===== config.mk =====
export PLATFORM = ihp-sg13g2
export DESIGN_NAME = serial_adder_ctrl
export DESIGN_NICKNAME = d
export VERILOG_FILES = /design/src/rtl/serial_adder_ctrl_pkg.sv /design/src/rtl/half_adder.sv /design/src/rtl/serial_adder_ctrl_slice.sv /design/src/rtl/serial_adder_ctrl.sv
export SDC_FILE = /design/constraint.sdc
export NUM_CORES = 1
export LEC_CHECK = 0
export CAP_MARGIN = 20
export CORE_MARGIN = 20
export CORE_UTILIZATION = 50
export CTS_CLUSTER_SIZE = 7
export DETAILED_ROUTE_END_ITERATION = 16
export DONT_BUFFER_PORTS = 1
export GPL_ROUTABILITY_DRIVEN = 0
export PLACE_DENSITY = 0.79
export SLEW_MARGIN = 20
export SYNTH_ARGS = -nofsm -noshare
export SYNTH_HDL_FRONTEND = slang
export SYNTH_SLANG_ARGS = --single-unit

===== constraint.sdc =====
create_clock -name clk -period 1 [get_ports clk]
set_input_delay 0.1 -clock clk [delete_from_list [all_inputs] [get_ports clk]]
set_output_delay 0.1 -clock clk [all_outputs]
set_load 0.03 [all_outputs]

===== src/rtl/serial_adder_ctrl_pkg.sv =====
// serial_adder_ctrl_pkg: shared FSM state encodings for the bit-serial adder
package serial_adder_ctrl_pkg;
  typedef enum logic [1:0] {
    ST_IDLE = 2'd0,
    ST_RUN  = 2'd1,
    ST_DONE = 2'd2
  } state_t;
endpackage


===== src/rtl/half_adder.sv =====
// half_adder: library cell, sum and carry of two bits
module half_adder (
  input  logic a,
  input  logic b,
  output logic sum,
  output logic carry
);
  assign sum   = a ^ b;
  assign carry = a & b;
endmodule


===== src/rtl/serial_adder_ctrl_slice.sv =====
// full_adder_slice: one-bit full adder built from two half_adder cells and an OR
module full_adder_slice (
  input  logic A,
  input  logic B,
  input  logic CIN,
  output logic SUM,
  output logic COUT
);
  logic s1, c1, c2;
  half_adder u_ha0 (.a(A),  .b(B),   .sum(s1),  .carry(c1));
  half_adder u_ha1 (.a(s1), .b(CIN), .sum(SUM), .carry(c2));
  assign COUT = c1 | c2;
endmodule


===== src/rtl/serial_adder_ctrl.sv =====
// serial_adder_ctrl: LSB-first bit-serial adder with start/busy/done handshake
module serial_adder_ctrl
  import serial_adder_ctrl_pkg::*;
#(
  parameter int WIDTH = 4
) (
  input  logic             clk,
  input  logic             rst,
  input  logic             start,
  input  logic [WIDTH-1:0] a,
  input  logic [WIDTH-1:0] b,
  input  logic             cin,
  output logic             busy,
  output logic             done,
  output logic [WIDTH-1:0] sum,
  output logic             cout
);
  localparam int CW = $clog2(WIDTH + 1);
  state_t st_q, st_d;
  logic [WIDTH-1:0] a_sr_q, a_sr_d, b_sr_q, b_sr_d, s_sr_q, s_sr_d, sum_q, sum_d, s_nx;
  logic [CW-1:0] cnt_q, cnt_d;
  logic c_q, c_d, cout_q, cout_d, busy_q, busy_d, done_q, done_d;
  logic s, co, run, idle, ld, last;
  full_adder_slice u_fa (.A(a_sr_q[0]), .B(b_sr_q[0]), .CIN(c_q), .SUM(s), .COUT(co));
  if (WIDTH == 1) begin : g_w1
    assign s_nx = s;
  end else begin : g_wn
    assign s_nx = {s, s_sr_q[WIDTH-1:1]};
  end
  assign last = cnt_q == CW'(WIDTH - 1);
  // next-state: load on accepted start, shift one bit per RUN cycle, latch result on last bit
  always_comb begin
    run    = st_q == ST_RUN;
    idle   = !(run || st_q == ST_DONE);
    ld     = idle && start;
    st_d   = ld ? ST_RUN : (run ? (last ? ST_DONE : ST_RUN) : ST_IDLE);
    a_sr_d = ld ? a : (run ? a_sr_q >> 1 : a_sr_q);
    b_sr_d = ld ? b : (run ? b_sr_q >> 1 : b_sr_q);
    c_d    = ld ? cin : (run ? co : c_q);
    cnt_d  = ld ? '0 : (run ? cnt_q + CW'(1) : cnt_q);
    s_sr_d = run ? s_nx : s_sr_q;
    sum_d  = (run && last) ? s_nx : sum_q;
    cout_d = (run && last) ? co : cout_q;
    busy_d = st_d != ST_IDLE;
    done_d = st_d == ST_DONE;
  end
  // state and registered outputs; reset aborts any operation in flight
  always_ff @(posedge clk) begin
    if (rst) begin
      st_q   <= ST_IDLE;
      a_sr_q <= '0;
      b_sr_q <= '0;
      s_sr_q <= '0;
      sum_q  <= '0;
      cnt_q  <= '0;
      c_q    <= 1'b0;
      cout_q <= 1'b0;
      busy_q <= 1'b0;
      done_q <= 1'b0;
    end else begin
      st_q   <= st_d;
      a_sr_q <= a_sr_d;
      b_sr_q <= b_sr_d;
      s_sr_q <= s_sr_d;
      sum_q  <= sum_d;
      cnt_q  <= cnt_d;
      c_q    <= c_d;
      cout_q <= cout_d;
      busy_q <= busy_d;
      done_q <= done_d;
    end
  end
  assign busy = busy_q;
  assign done = done_q;
  assign sum  = sum_q;
  assign cout = cout_q;
endmodule


==> results of run 1 <==
==> worst reg2reg max path, delay by kind of cell, from the launching register on <==
kind / cells / stage delay [ps]
flip-flops: 1 / 200
multiplexers: 1 / 210
AND/OR/NAND/NOR: 3 / 430
==> cells by family after synthesis <==
logic type | after synthesis
and+or+nand+nor | 60
DFF | 23
AOI/OAI and AO/OA | 17
buffers and inverters | 9
xor gates and xnor gates | 4
muxes | 1
other | 1
==> path summary, 6_finish.rpt <==
| path | cells after the start | to | slack (ps) |
|---|---|---|---|
| max | 4 | cout | 50 |
| min reg2reg | 2 | a_sr_q[3] | 300 |
| min | 2 | b_sr_q[1] | 20 |
| max reg2reg | 4 | cout | 50 |
==> timing repair <==
| action | CTS | global route |
|---|---|---|
| hold endpoints to repair | 17 | 0 |
| setup buffers | 0 | 1 |
| setup endpoints to repair | 0 | 9 |
| hold buffers | 1 | 0 |
| gates resized for setup | 0 | 2 |
==> registers in the layout, summed over array words and instances, names as in the netlist <==
register and flops:
s_sr_q 3, a_sr_q 4, c_q 1, busy 1, b_sr_q 4, cnt_q 3
cout 1, sum 4, st_q 2
==> report_power, final <==
group          internal, mW  total, mW  switching [mW]
clock                 0.103      0.292           0.189
sequential             1.28       1.31          0.0219
combinational        0.0440      0.108          0.0639
total                  1.43       1.71           0.275
==> cell usage in the layout (no fill, tap or decap), types with 2 or more instances in the layout <==
cell type,count
nor2_1,23
dfrbpq_1,23
tiehi,23
nand2_1,18
a21oi_1,10
nor4_1,6
buf_2,5
inv_1,4
o21ai_1,4
xnor2_1,3
nand2b_1,3
buf_1,3
a21o_1,2
nand3_1,2
and2_1,2
nor2b_2,2
==> per-layer routing <==
metal / GRT usage [%] / routed length [um] / vias to the layer above
Metal1: - / - / 428
Metal4: 0 / 14 / 0
Metal2: 11.43 / 1812 / 338
Metal5: 0 / 0 / -
Metal3: 6.532 / 1271 / 8
==> layout make-up <==
class / instances / area [um2]
Clock buffer: 5 / 45.36
Inverter: 3 / 16.33
Timing Repair Buffer: 6 / 76.20
Clock inverter: 1 / 5.443
Multi-Input combinational cell: 82 / 747.5
Fill cell: 187 / 1326
Tie cell: 23 / 166.9
Sequential cell: 23 / 1127
==> results.sh, run 1 <==
export IMPL_netlist_instances=115
export IMPL_drive_above_1_share_pct=7.692
export IMPL_wl_per_cell_um=21.67
export IMPL_die_h_um=102.4
export IMPL_finClkSkew_ps=5.261
export IMPL_hp_class="in -> reg"
export IMPL_hold_start="b[1]"
export IMPL_synth_mux_area_share_pct=0.9311
export IMPL_vdd_ir_drop_max_mv=4.093
export IMPL_grt_usage_pct=4.332
export IMPL_crit_path_max_incr_delay_ps=210
export IMPL_first_pass_iters=4
export IMPL_fin_cells=143
export IMPL_rsz0062_at_grt="false"
export IMPL_start_util_pct=55.50
export IMPL_fin_nets=156
export IMPL_grt_antenna_before_repair=0
export IMPL_crit_buf_inv=0
export IMPL_grt_pass1_vias=783
export IMPL_netlist_top_cells_area="dfrbpq_1 58%, nor2_1 8.6%, nand2_1 6.7%"
export IMPL_synth_main_ff_cell="dfrbpq_1"
export IMPL_synth_distinct_cells=23
export IMPL_clk_root_buffer_cell="buf_2"
export IMPL_cts_tree="done"
export IMPL_antennaDiodeCount=0
export IMPL_die_w_um=102.4
export IMPL_synth_simple_gate_area_share_pct=25.88
export IMPL_die_area_um2=10490
export IMPL_status="complete, no violations"
export IMPL_setup_viol=0
export IMPL_num_vias=774
export IMPL_tapCellCount=0
export IMPL_yosys_warnings=1
export IMPL_syn_to_final_growth_pct=12.10
export IMPL_layout_setup_ws_ps=52.64
export IMPL_startpoint="st_q[1]"
export IMPL_synth_seq_cells=23
export IMPL_fin_crit_ps=947.4
export IMPL_wl_um=3099
export IMPL_synth_xor_area_share_pct=2.980
export IMPL_fin_setup_tns_ps=0
export IMPL_drc=0
export IMPL_ioPinCount=19
export IMPL_synth_top_area_share_pct=57.82
export IMPL_max_slew_worst_pin_slew_ps=182.0
export IMPL_synth_area_leader_cell="dfrbpq_1"
export IMPL_dp_slack_ps=24.07
export IMPL_slowest_stage="mux2_1"
export IMPL_relSlewSlack_pct=92.74
export IMPL_hpwl_um=2382
export IMPL_clock_path_buffers=2
export IMPL_grt_max_degree=18
export IMPL_final_area_um2=2185
export IMPL_synth_common_cells="23 x dfrbpq_1, 23 x nor2_1, 18 x nand2_1"
export IMPL_powerDensity_nw_per_um2=781.0
export IMPL_port_buffers=0
export IMPL_p_leak_nw=90.45
export IMPL_globalRouteOverflowTotal=0
export IMPL_numCtsBuffers=5
export IMPL_start_kind="flip-flop"
export IMPL_ant_nets=0
export IMPL_place_area_um2=2074
export IMPL_grt_first_pass_wirelength_um=4881
export IMPL_fin_crit_sh_pct=94.74
export IMPL_drt_iter0_markers=54
export IMPL_core_um2=3511
export IMPL_rr_startpoint="st_q[1]"
export IMPL_drv_cap=0
export IMPL_htree_levels=2
export IMPL_end_kind="flip-flop"
export IMPL_total_power_mw=1.706
export IMPL_cp_cell_sequence="nand2b_2 -> nor3_2 -> mux2_1 -> nor2_1"
export IMPL_vias_per_cell=5.413
export IMPL_clk_pin_slew_worst_paths_ps=70
export IMPL_worstSkewPairLatency_ps=200
export IMPL_holdWs_ps=15.17
export IMPL_slew_violations=0
export IMPL_utilization_pct=62.22
export IMPL_placement_rows=15
export IMPL_cp_required_ps=1080
export IMPL_clkSinkCount=23
export IMPL_hold_violations=0
export IMPL_cp_arrival_ps=1030
export IMPL_synth_area_per_cell_um2=16.94
export IMPL_cp_top_family="simple AND/OR/NAND/NOR gates"
export IMPL_max_freq_mhz=1056
export IMPL_synth_compound_area_share_pct=8.566
export IMPL_synth_comb_area_leader="simple AND/OR/NAND/NOR gates"
export IMPL_critical_path_class="reg -> reg"
export IMPL_path_max_fanout=8
export IMPL_dp_cells=133
export IMPL_seq_area_frac_synth_pct=57.82
export IMPL_syn_area_um2=1949
export IMPL_fanout_violations=0
Power figures use the tool's default switching activity.
==> inputs of run 2 (changes only) <==
CELL_PAD_IN_SITES_DETAIL_PLACEMENT = 0   (was default)
CELL_PAD_IN_SITES_GLOBAL_PLACEMENT = 1   (was default)
CORE_UTILIZATION = 47   (was 50)
PLACE_DENSITY = 0.89   (was 0.79)
==> run 2 against run 1 <==
Against the previous run: die area increased by 3.9%; clock skew decreased by 2.8 ps; global-route usage down 0.088 points; flip-flop and latch count did not move; count of clock-buffer cells in the layout unchanged; routed wire length is 0.16% lower; cell count grew 2.8%; sequential power barely moved; first-iteration DRC count grew 9.3%.
==> results.sh, run 2 (synthesis results as in run 1) <==
export IMPL_globalRouteOverflowTotal=0
export IMPL_first_pass_iters=4
export IMPL_hold_start="a[0]"
export IMPL_setup_viol=0
export IMPL_grt_pass1_vias=795
export IMPL_hold_end="a_sr_q[0]"
export IMPL_dp_slack_ps=48.40
export IMPL_grt_usage_pct=4.244
export IMPL_max_freq_mhz=1091
export IMPL_slew_violations=0
export IMPL_vias_per_cell=5.442
export IMPL_fin_crit_ps=916.4
export IMPL_htree_levels=2
export IMPL_status="complete, no violations"
export IMPL_die_w_um=104.4
export IMPL_fanout_violations=0
export IMPL_cp_arrival_ps=1000
export IMPL_cts_tree="done"
export IMPL_clk_root_buffer_cell="buf_2"
export IMPL_layout_setup_ws_ps=83.60
export IMPL_hold_violations=0
export IMPL_drc=0
export IMPL_wirelength_metal2_um=1700
export IMPL_worstSkewPairLatency_ps=190
export IMPL_end_kind="flip-flop"
export IMPL_placement_rows=16
export IMPL_regArea_um2=1127
export IMPL_reg2reg_to="sum[0]"
export IMPL_die_h_um=104.4
export IMPL_clkSinkCount=23
export IMPL_total_power_mw=1.700
export IMPL_fin_crit_sh_pct=91.64
export IMPL_powerDensity_nw_per_um2=770.0
export IMPL_start_kind="flip-flop"
export IMPL_clk_pin_slew_worst_paths_ps=60
export IMPL_finClkSkew_ps=2.440
export IMPL_critical_path_class="reg -> reg"
export IMPL_ioPinCount=19
export IMPL_drive_above_1_share_pct=7.483
export IMPL_tapCellCount=0
export IMPL_final_cell_mix="23 x nor2_1, 23 x dfrbpq_1, 23 x tiehi"
export IMPL_multi_input_area_um2=747.5
export IMPL_ant_nets=0
export IMPL_rsz0062_at_grt="false"
export IMPL_numCtsBuffers=5
export IMPL_cp_required_ps=1080
export IMPL_p_leak_nw=108.8
export IMPL_fin_setup_tns_ps=0
export IMPL_clock_path_buffers=2
export IMPL_max_slew_worst_pin_slew_ps=160.4
export IMPL_drv_cap=0
export IMPL_wl_um=3094
export IMPL_num_fill_cells=221
export IMPL_reg2reg_depth=4
export IMPL_hp_class="in -> reg"
export IMPL_vdd_ir_drop_max_mv=10.50
export IMPL_wl_per_cell_um=21.05
export IMPL_syn_to_final_growth_pct=13.31
export IMPL_drt_iter0_markers=59
export IMPL_grt_first_pass_wirelength_um=4788
export IMPL_min_delay_path_depth=2
export IMPL_core_um2=3861
export IMPL_grt_antenna_before_repair=0
export IMPL_start_util_pct=50.47
export IMPL_fin_nets=160
export IMPL_port_buffers=0
export IMPL_dr_wl_metal4_um=25
export IMPL_wl_metal3_um=1368
export IMPL_rr_startpoint="st_q[1]"
export IMPL_path_max_fanout=7
export IMPL_grt_max_degree=18
export IMPL_relSlewSlack_pct=93.60
export IMPL_antennaDiodeCount=0
export IMPL_num_vias=800
export IMPL_r2r_slack_ps=80
export IMPL_die_area_um2=10900
export IMPL_hpwl_um=2352
==> run 2: per-stage QoR <==
stage,area [um2],util (%),hold slack [ps],cells
2_1_floorplan,2108,-,219.8,137
3_3_place_gp,2094,54.23,164.1,136
3_5_place_dp,2094,54.23,167.3,136
4_1_cts,2161,55.97,7.917,143
5_1_grt,2208,57.19,2.127,147
6_report,2208,57.19,21.23,147
==> run 2: worst max-delay path, stage by stage, from the launching register on <==
cell and delay (ps):
dfrbpq_1 230, nand2b_2 170, or3_1 260, nand2_1 70
a21oi_1 60
==> run 2: how the worst max path moves through the flow <==
stage	from	end
floorplan	st_q[1]	cout
global placement	st_q[1]	cnt_q[2]
detailed placement	st_q[1]	cnt_q[0]
CTS	st_q[1]	cnt_q[0]
global route	st_q[1]	sum[1]
finish	st_q[1]	sum[0]
==> run 2: power by group <==
group | internal, mW | total, mW | switching, mW
Clock | 0.103 | 0.282 | 0.179
Combinational | 0.0475 | 0.112 | 0.0647
Sequential | 1.29 | 1.31 | 0.0211
Total | 1.44 | 1.70 | 0.265
==> run 2: per-layer routing <==
metal / vias to the layer above / part of all wire [%] / track usage [%]
Metal5: - / 0 / 0
Metal4: 0 / 0.81 / 0
Metal1: 436 / - / -
Metal2: 354 / 55 / 10.55
Metal3: 10 / 44 / 6.899
==> run 2: cell type report <==
class                      count  area share (%)
timing repair buffer          10           4.519
clock inverter                 1          0.2465
inverter                       3          0.7395
clock buffer                   5           2.054
multi-input combinational     82           33.85
sequential                    23           51.03
tie                           23           7.560
==> run 2: what timing repair did <==
item                                    CTS  global route
endpoints found under the hold margin    17             1
setup buffers                             0             1
hold buffers                              1             1
endpoints found under the setup margin    0             6
gates resized for setup                   0             1
==> inputs of run 3 (changes only) <==
PLACE_DENSITY = 0.8   (was 0.89)
==> run 3 against run 2 <==
Against the previous run: global-route usage shrank 0.058 points; total power grew 0.29%; sequential power is essentially flat; flip-flop and latch count is the same; die area is the same; final area grew 2.3%; core utilization grew 1.3 points; largest cell class unchanged; critical path depth grew 1; critical endpoint unchanged; fmax grew 0.38%; sequential share of layout area shrank 1.1 points.
==> results.sh, run 3 (synthesis results as in run 1) <==
export IMPL_numCtsBuffers=5
export IMPL_fin_crit_sh_pct=91.29
export IMPL_switching_power_mw=0.2662
export IMPL_p_sw_share_pct=15.61
export IMPL_status="complete, no violations"
export IMPL_vias_per_cell=5.059
export IMPL_syn_to_final_growth_pct=15.92
export IMPL_cp_required_ps=1070
export IMPL_grt_usage_pct=4.186
export IMPL_finClkSkew_ps=8.809
export IMPL_worstSkewPairLatency_ps=200
export IMPL_p_clk_share_pct=16.7
export IMPL_combPwrFrac_pct=6.7
export IMPL_clkSinkCount=23
export IMPL_relSlewSlack_pct=92.84
export IMPL_die_w_um=104.4
export IMPL_cp_arrival_ps=990
export IMPL_globalRouteOverflowTotal=0
export IMPL_critical_path_class="reg -> reg"
export IMPL_die_area_um2=10900
export IMPL_setup_viol=0
export IMPL_hold_violations=0
export IMPL_drc=0
export IMPL_htree_levels=2
export IMPL_ioPinCount=19
export IMPL_internal_power_mw=1.439
export IMPL_fin_nets=165
export IMPL_grt_max_degree=18
export IMPL_path_max_fanout=8
export IMPL_hpwl_um=2167
export IMPL_core_um2=3861
export IMPL_placement_rows=16
export IMPL_p_leak_nw=107.9
export IMPL_grt_first_pass_wirelength_um=4701
export IMPL_tapCellCount=0
export IMPL_fin_setup_tns_ps=0
export IMPL_ant_nets=0
export IMPL_clock_path_buffers=2
export IMPL_drv_cap=0
export IMPL_wl_um=2974
export IMPL_powerDensity_nw_per_um2=754.8
export IMPL_port_buffers=0
export IMPL_wl_per_cell_um=19.57
export IMPL_slew_violations=0
export IMPL_vdd_ir_drop_max_mv=4.734
export IMPL_start_kind="flip-flop"
export IMPL_antennaDiodeCount=0
export IMPL_first_pass_iters=4
export IMPL_end_kind="flip-flop"
export IMPL_fanout_violations=0
export IMPL_clk_root_buffer_cell="buf_2"
export IMPL_utilization_pct=58.51
export IMPL_max_freq_mhz=1095
export IMPL_fin_crit_ps=912.9
export IMPL_drt_iter0_markers=22
export IMPL_num_vias=769
export IMPL_p_seq_share_pct=76.6
export IMPL_start_util_pct=50.47
export IMPL_max_slew_worst_pin_slew_ps=179.6
export IMPL_drive_above_1_share_pct=7.895
export IMPL_hp_class="in -> reg"
export IMPL_clk_pin_slew_worst_paths_ps=70
export IMPL_die_h_um=104.4
export IMPL_final_cell_mix="23 x nor2_1, 23 x tiehi, 22 x dfrbpq_1"
export IMPL_grt_antenna_before_repair=0
export IMPL_grt_pass1_vias=781
export IMPL_cts_tree="done"
-- run 3: worst max-delay path, stage by stage, from the launching register on --
cell	delay, ps
dfrbpq_2	210
nand2b_2	170
nor3_2	160
buf_1	120
nand2_1	60
a21oi_1	60
-- run 3: area by class of cell --
| cell class | count | area, um2 |
|---|---|---|
| tie | 23 | 166.9 |
| timing repair buffer | 15 | 148.8 |
| sequential | 23 | 1129 |
| inverter | 3 | 16.33 |
| clock buffer | 5 | 45.36 |
| clock inverter | 1 | 5.443 |
| fill | 213 | 1602 |
| multi-input combinational | 82 | 747.5 |
-- run 3: power by group through the flow --
stage          Clock [mW]  Sequential, mW  Combinational [mW]
6_report            0.285            1.31               0.114
5_1_grt             0.328            1.31               0.131
4_1_cts             0.300            1.30               0.102
3_5_place_dp            0            1.33              0.0928
3_3_place_gp            0            1.33              0.0913
2_1_floorplan           0            1.32              0.0863
-- run 3: worst paths after layout --
check	from	cells past startpoint	slack, ps	to
max	st_q[1]	5	90	sum[0]
min	b[2]	2	10	b_sr_q[2]
max reg2reg	st_q[1]	5	90	sum[0]
min reg2reg	b_sr_q[3]	2	300	b_sr_q[3]
-- run 3: timing repair --
action                                  in CTS  in global routing
resized for setup                            0                  3
setup buffers                                0                  5
endpoints found under the setup margin       0                 12
hold buffers                                 1                  3
endpoints found under the hold margin       17                  3
-- run 3: layer usage --
metal	up-vias	wire, um	global-route usage, %
Metal2	315	1652	10.91
Metal4	0	34	0
Metal1	447	-	-
Metal5	-	0	0
Metal3	7	1287	6.430
-- run 3: through the flow --
step           hold WS [ps]  total power [mW]  instances  instance area, um2  worst slack, ps
2_1_floorplan         219.8             1.409        137                2108            63.96
3_3_place_gp          165.0             1.419        135                2087            87.41
3_5_place_dp          167.2             1.421        135                2087            58.40
4_1_cts              0.6232             1.707        142                2154            19.42
5_1_grt               2.684             1.765        152                2259           -6.962
6_report              14.54             1.705        152                2259            87.11
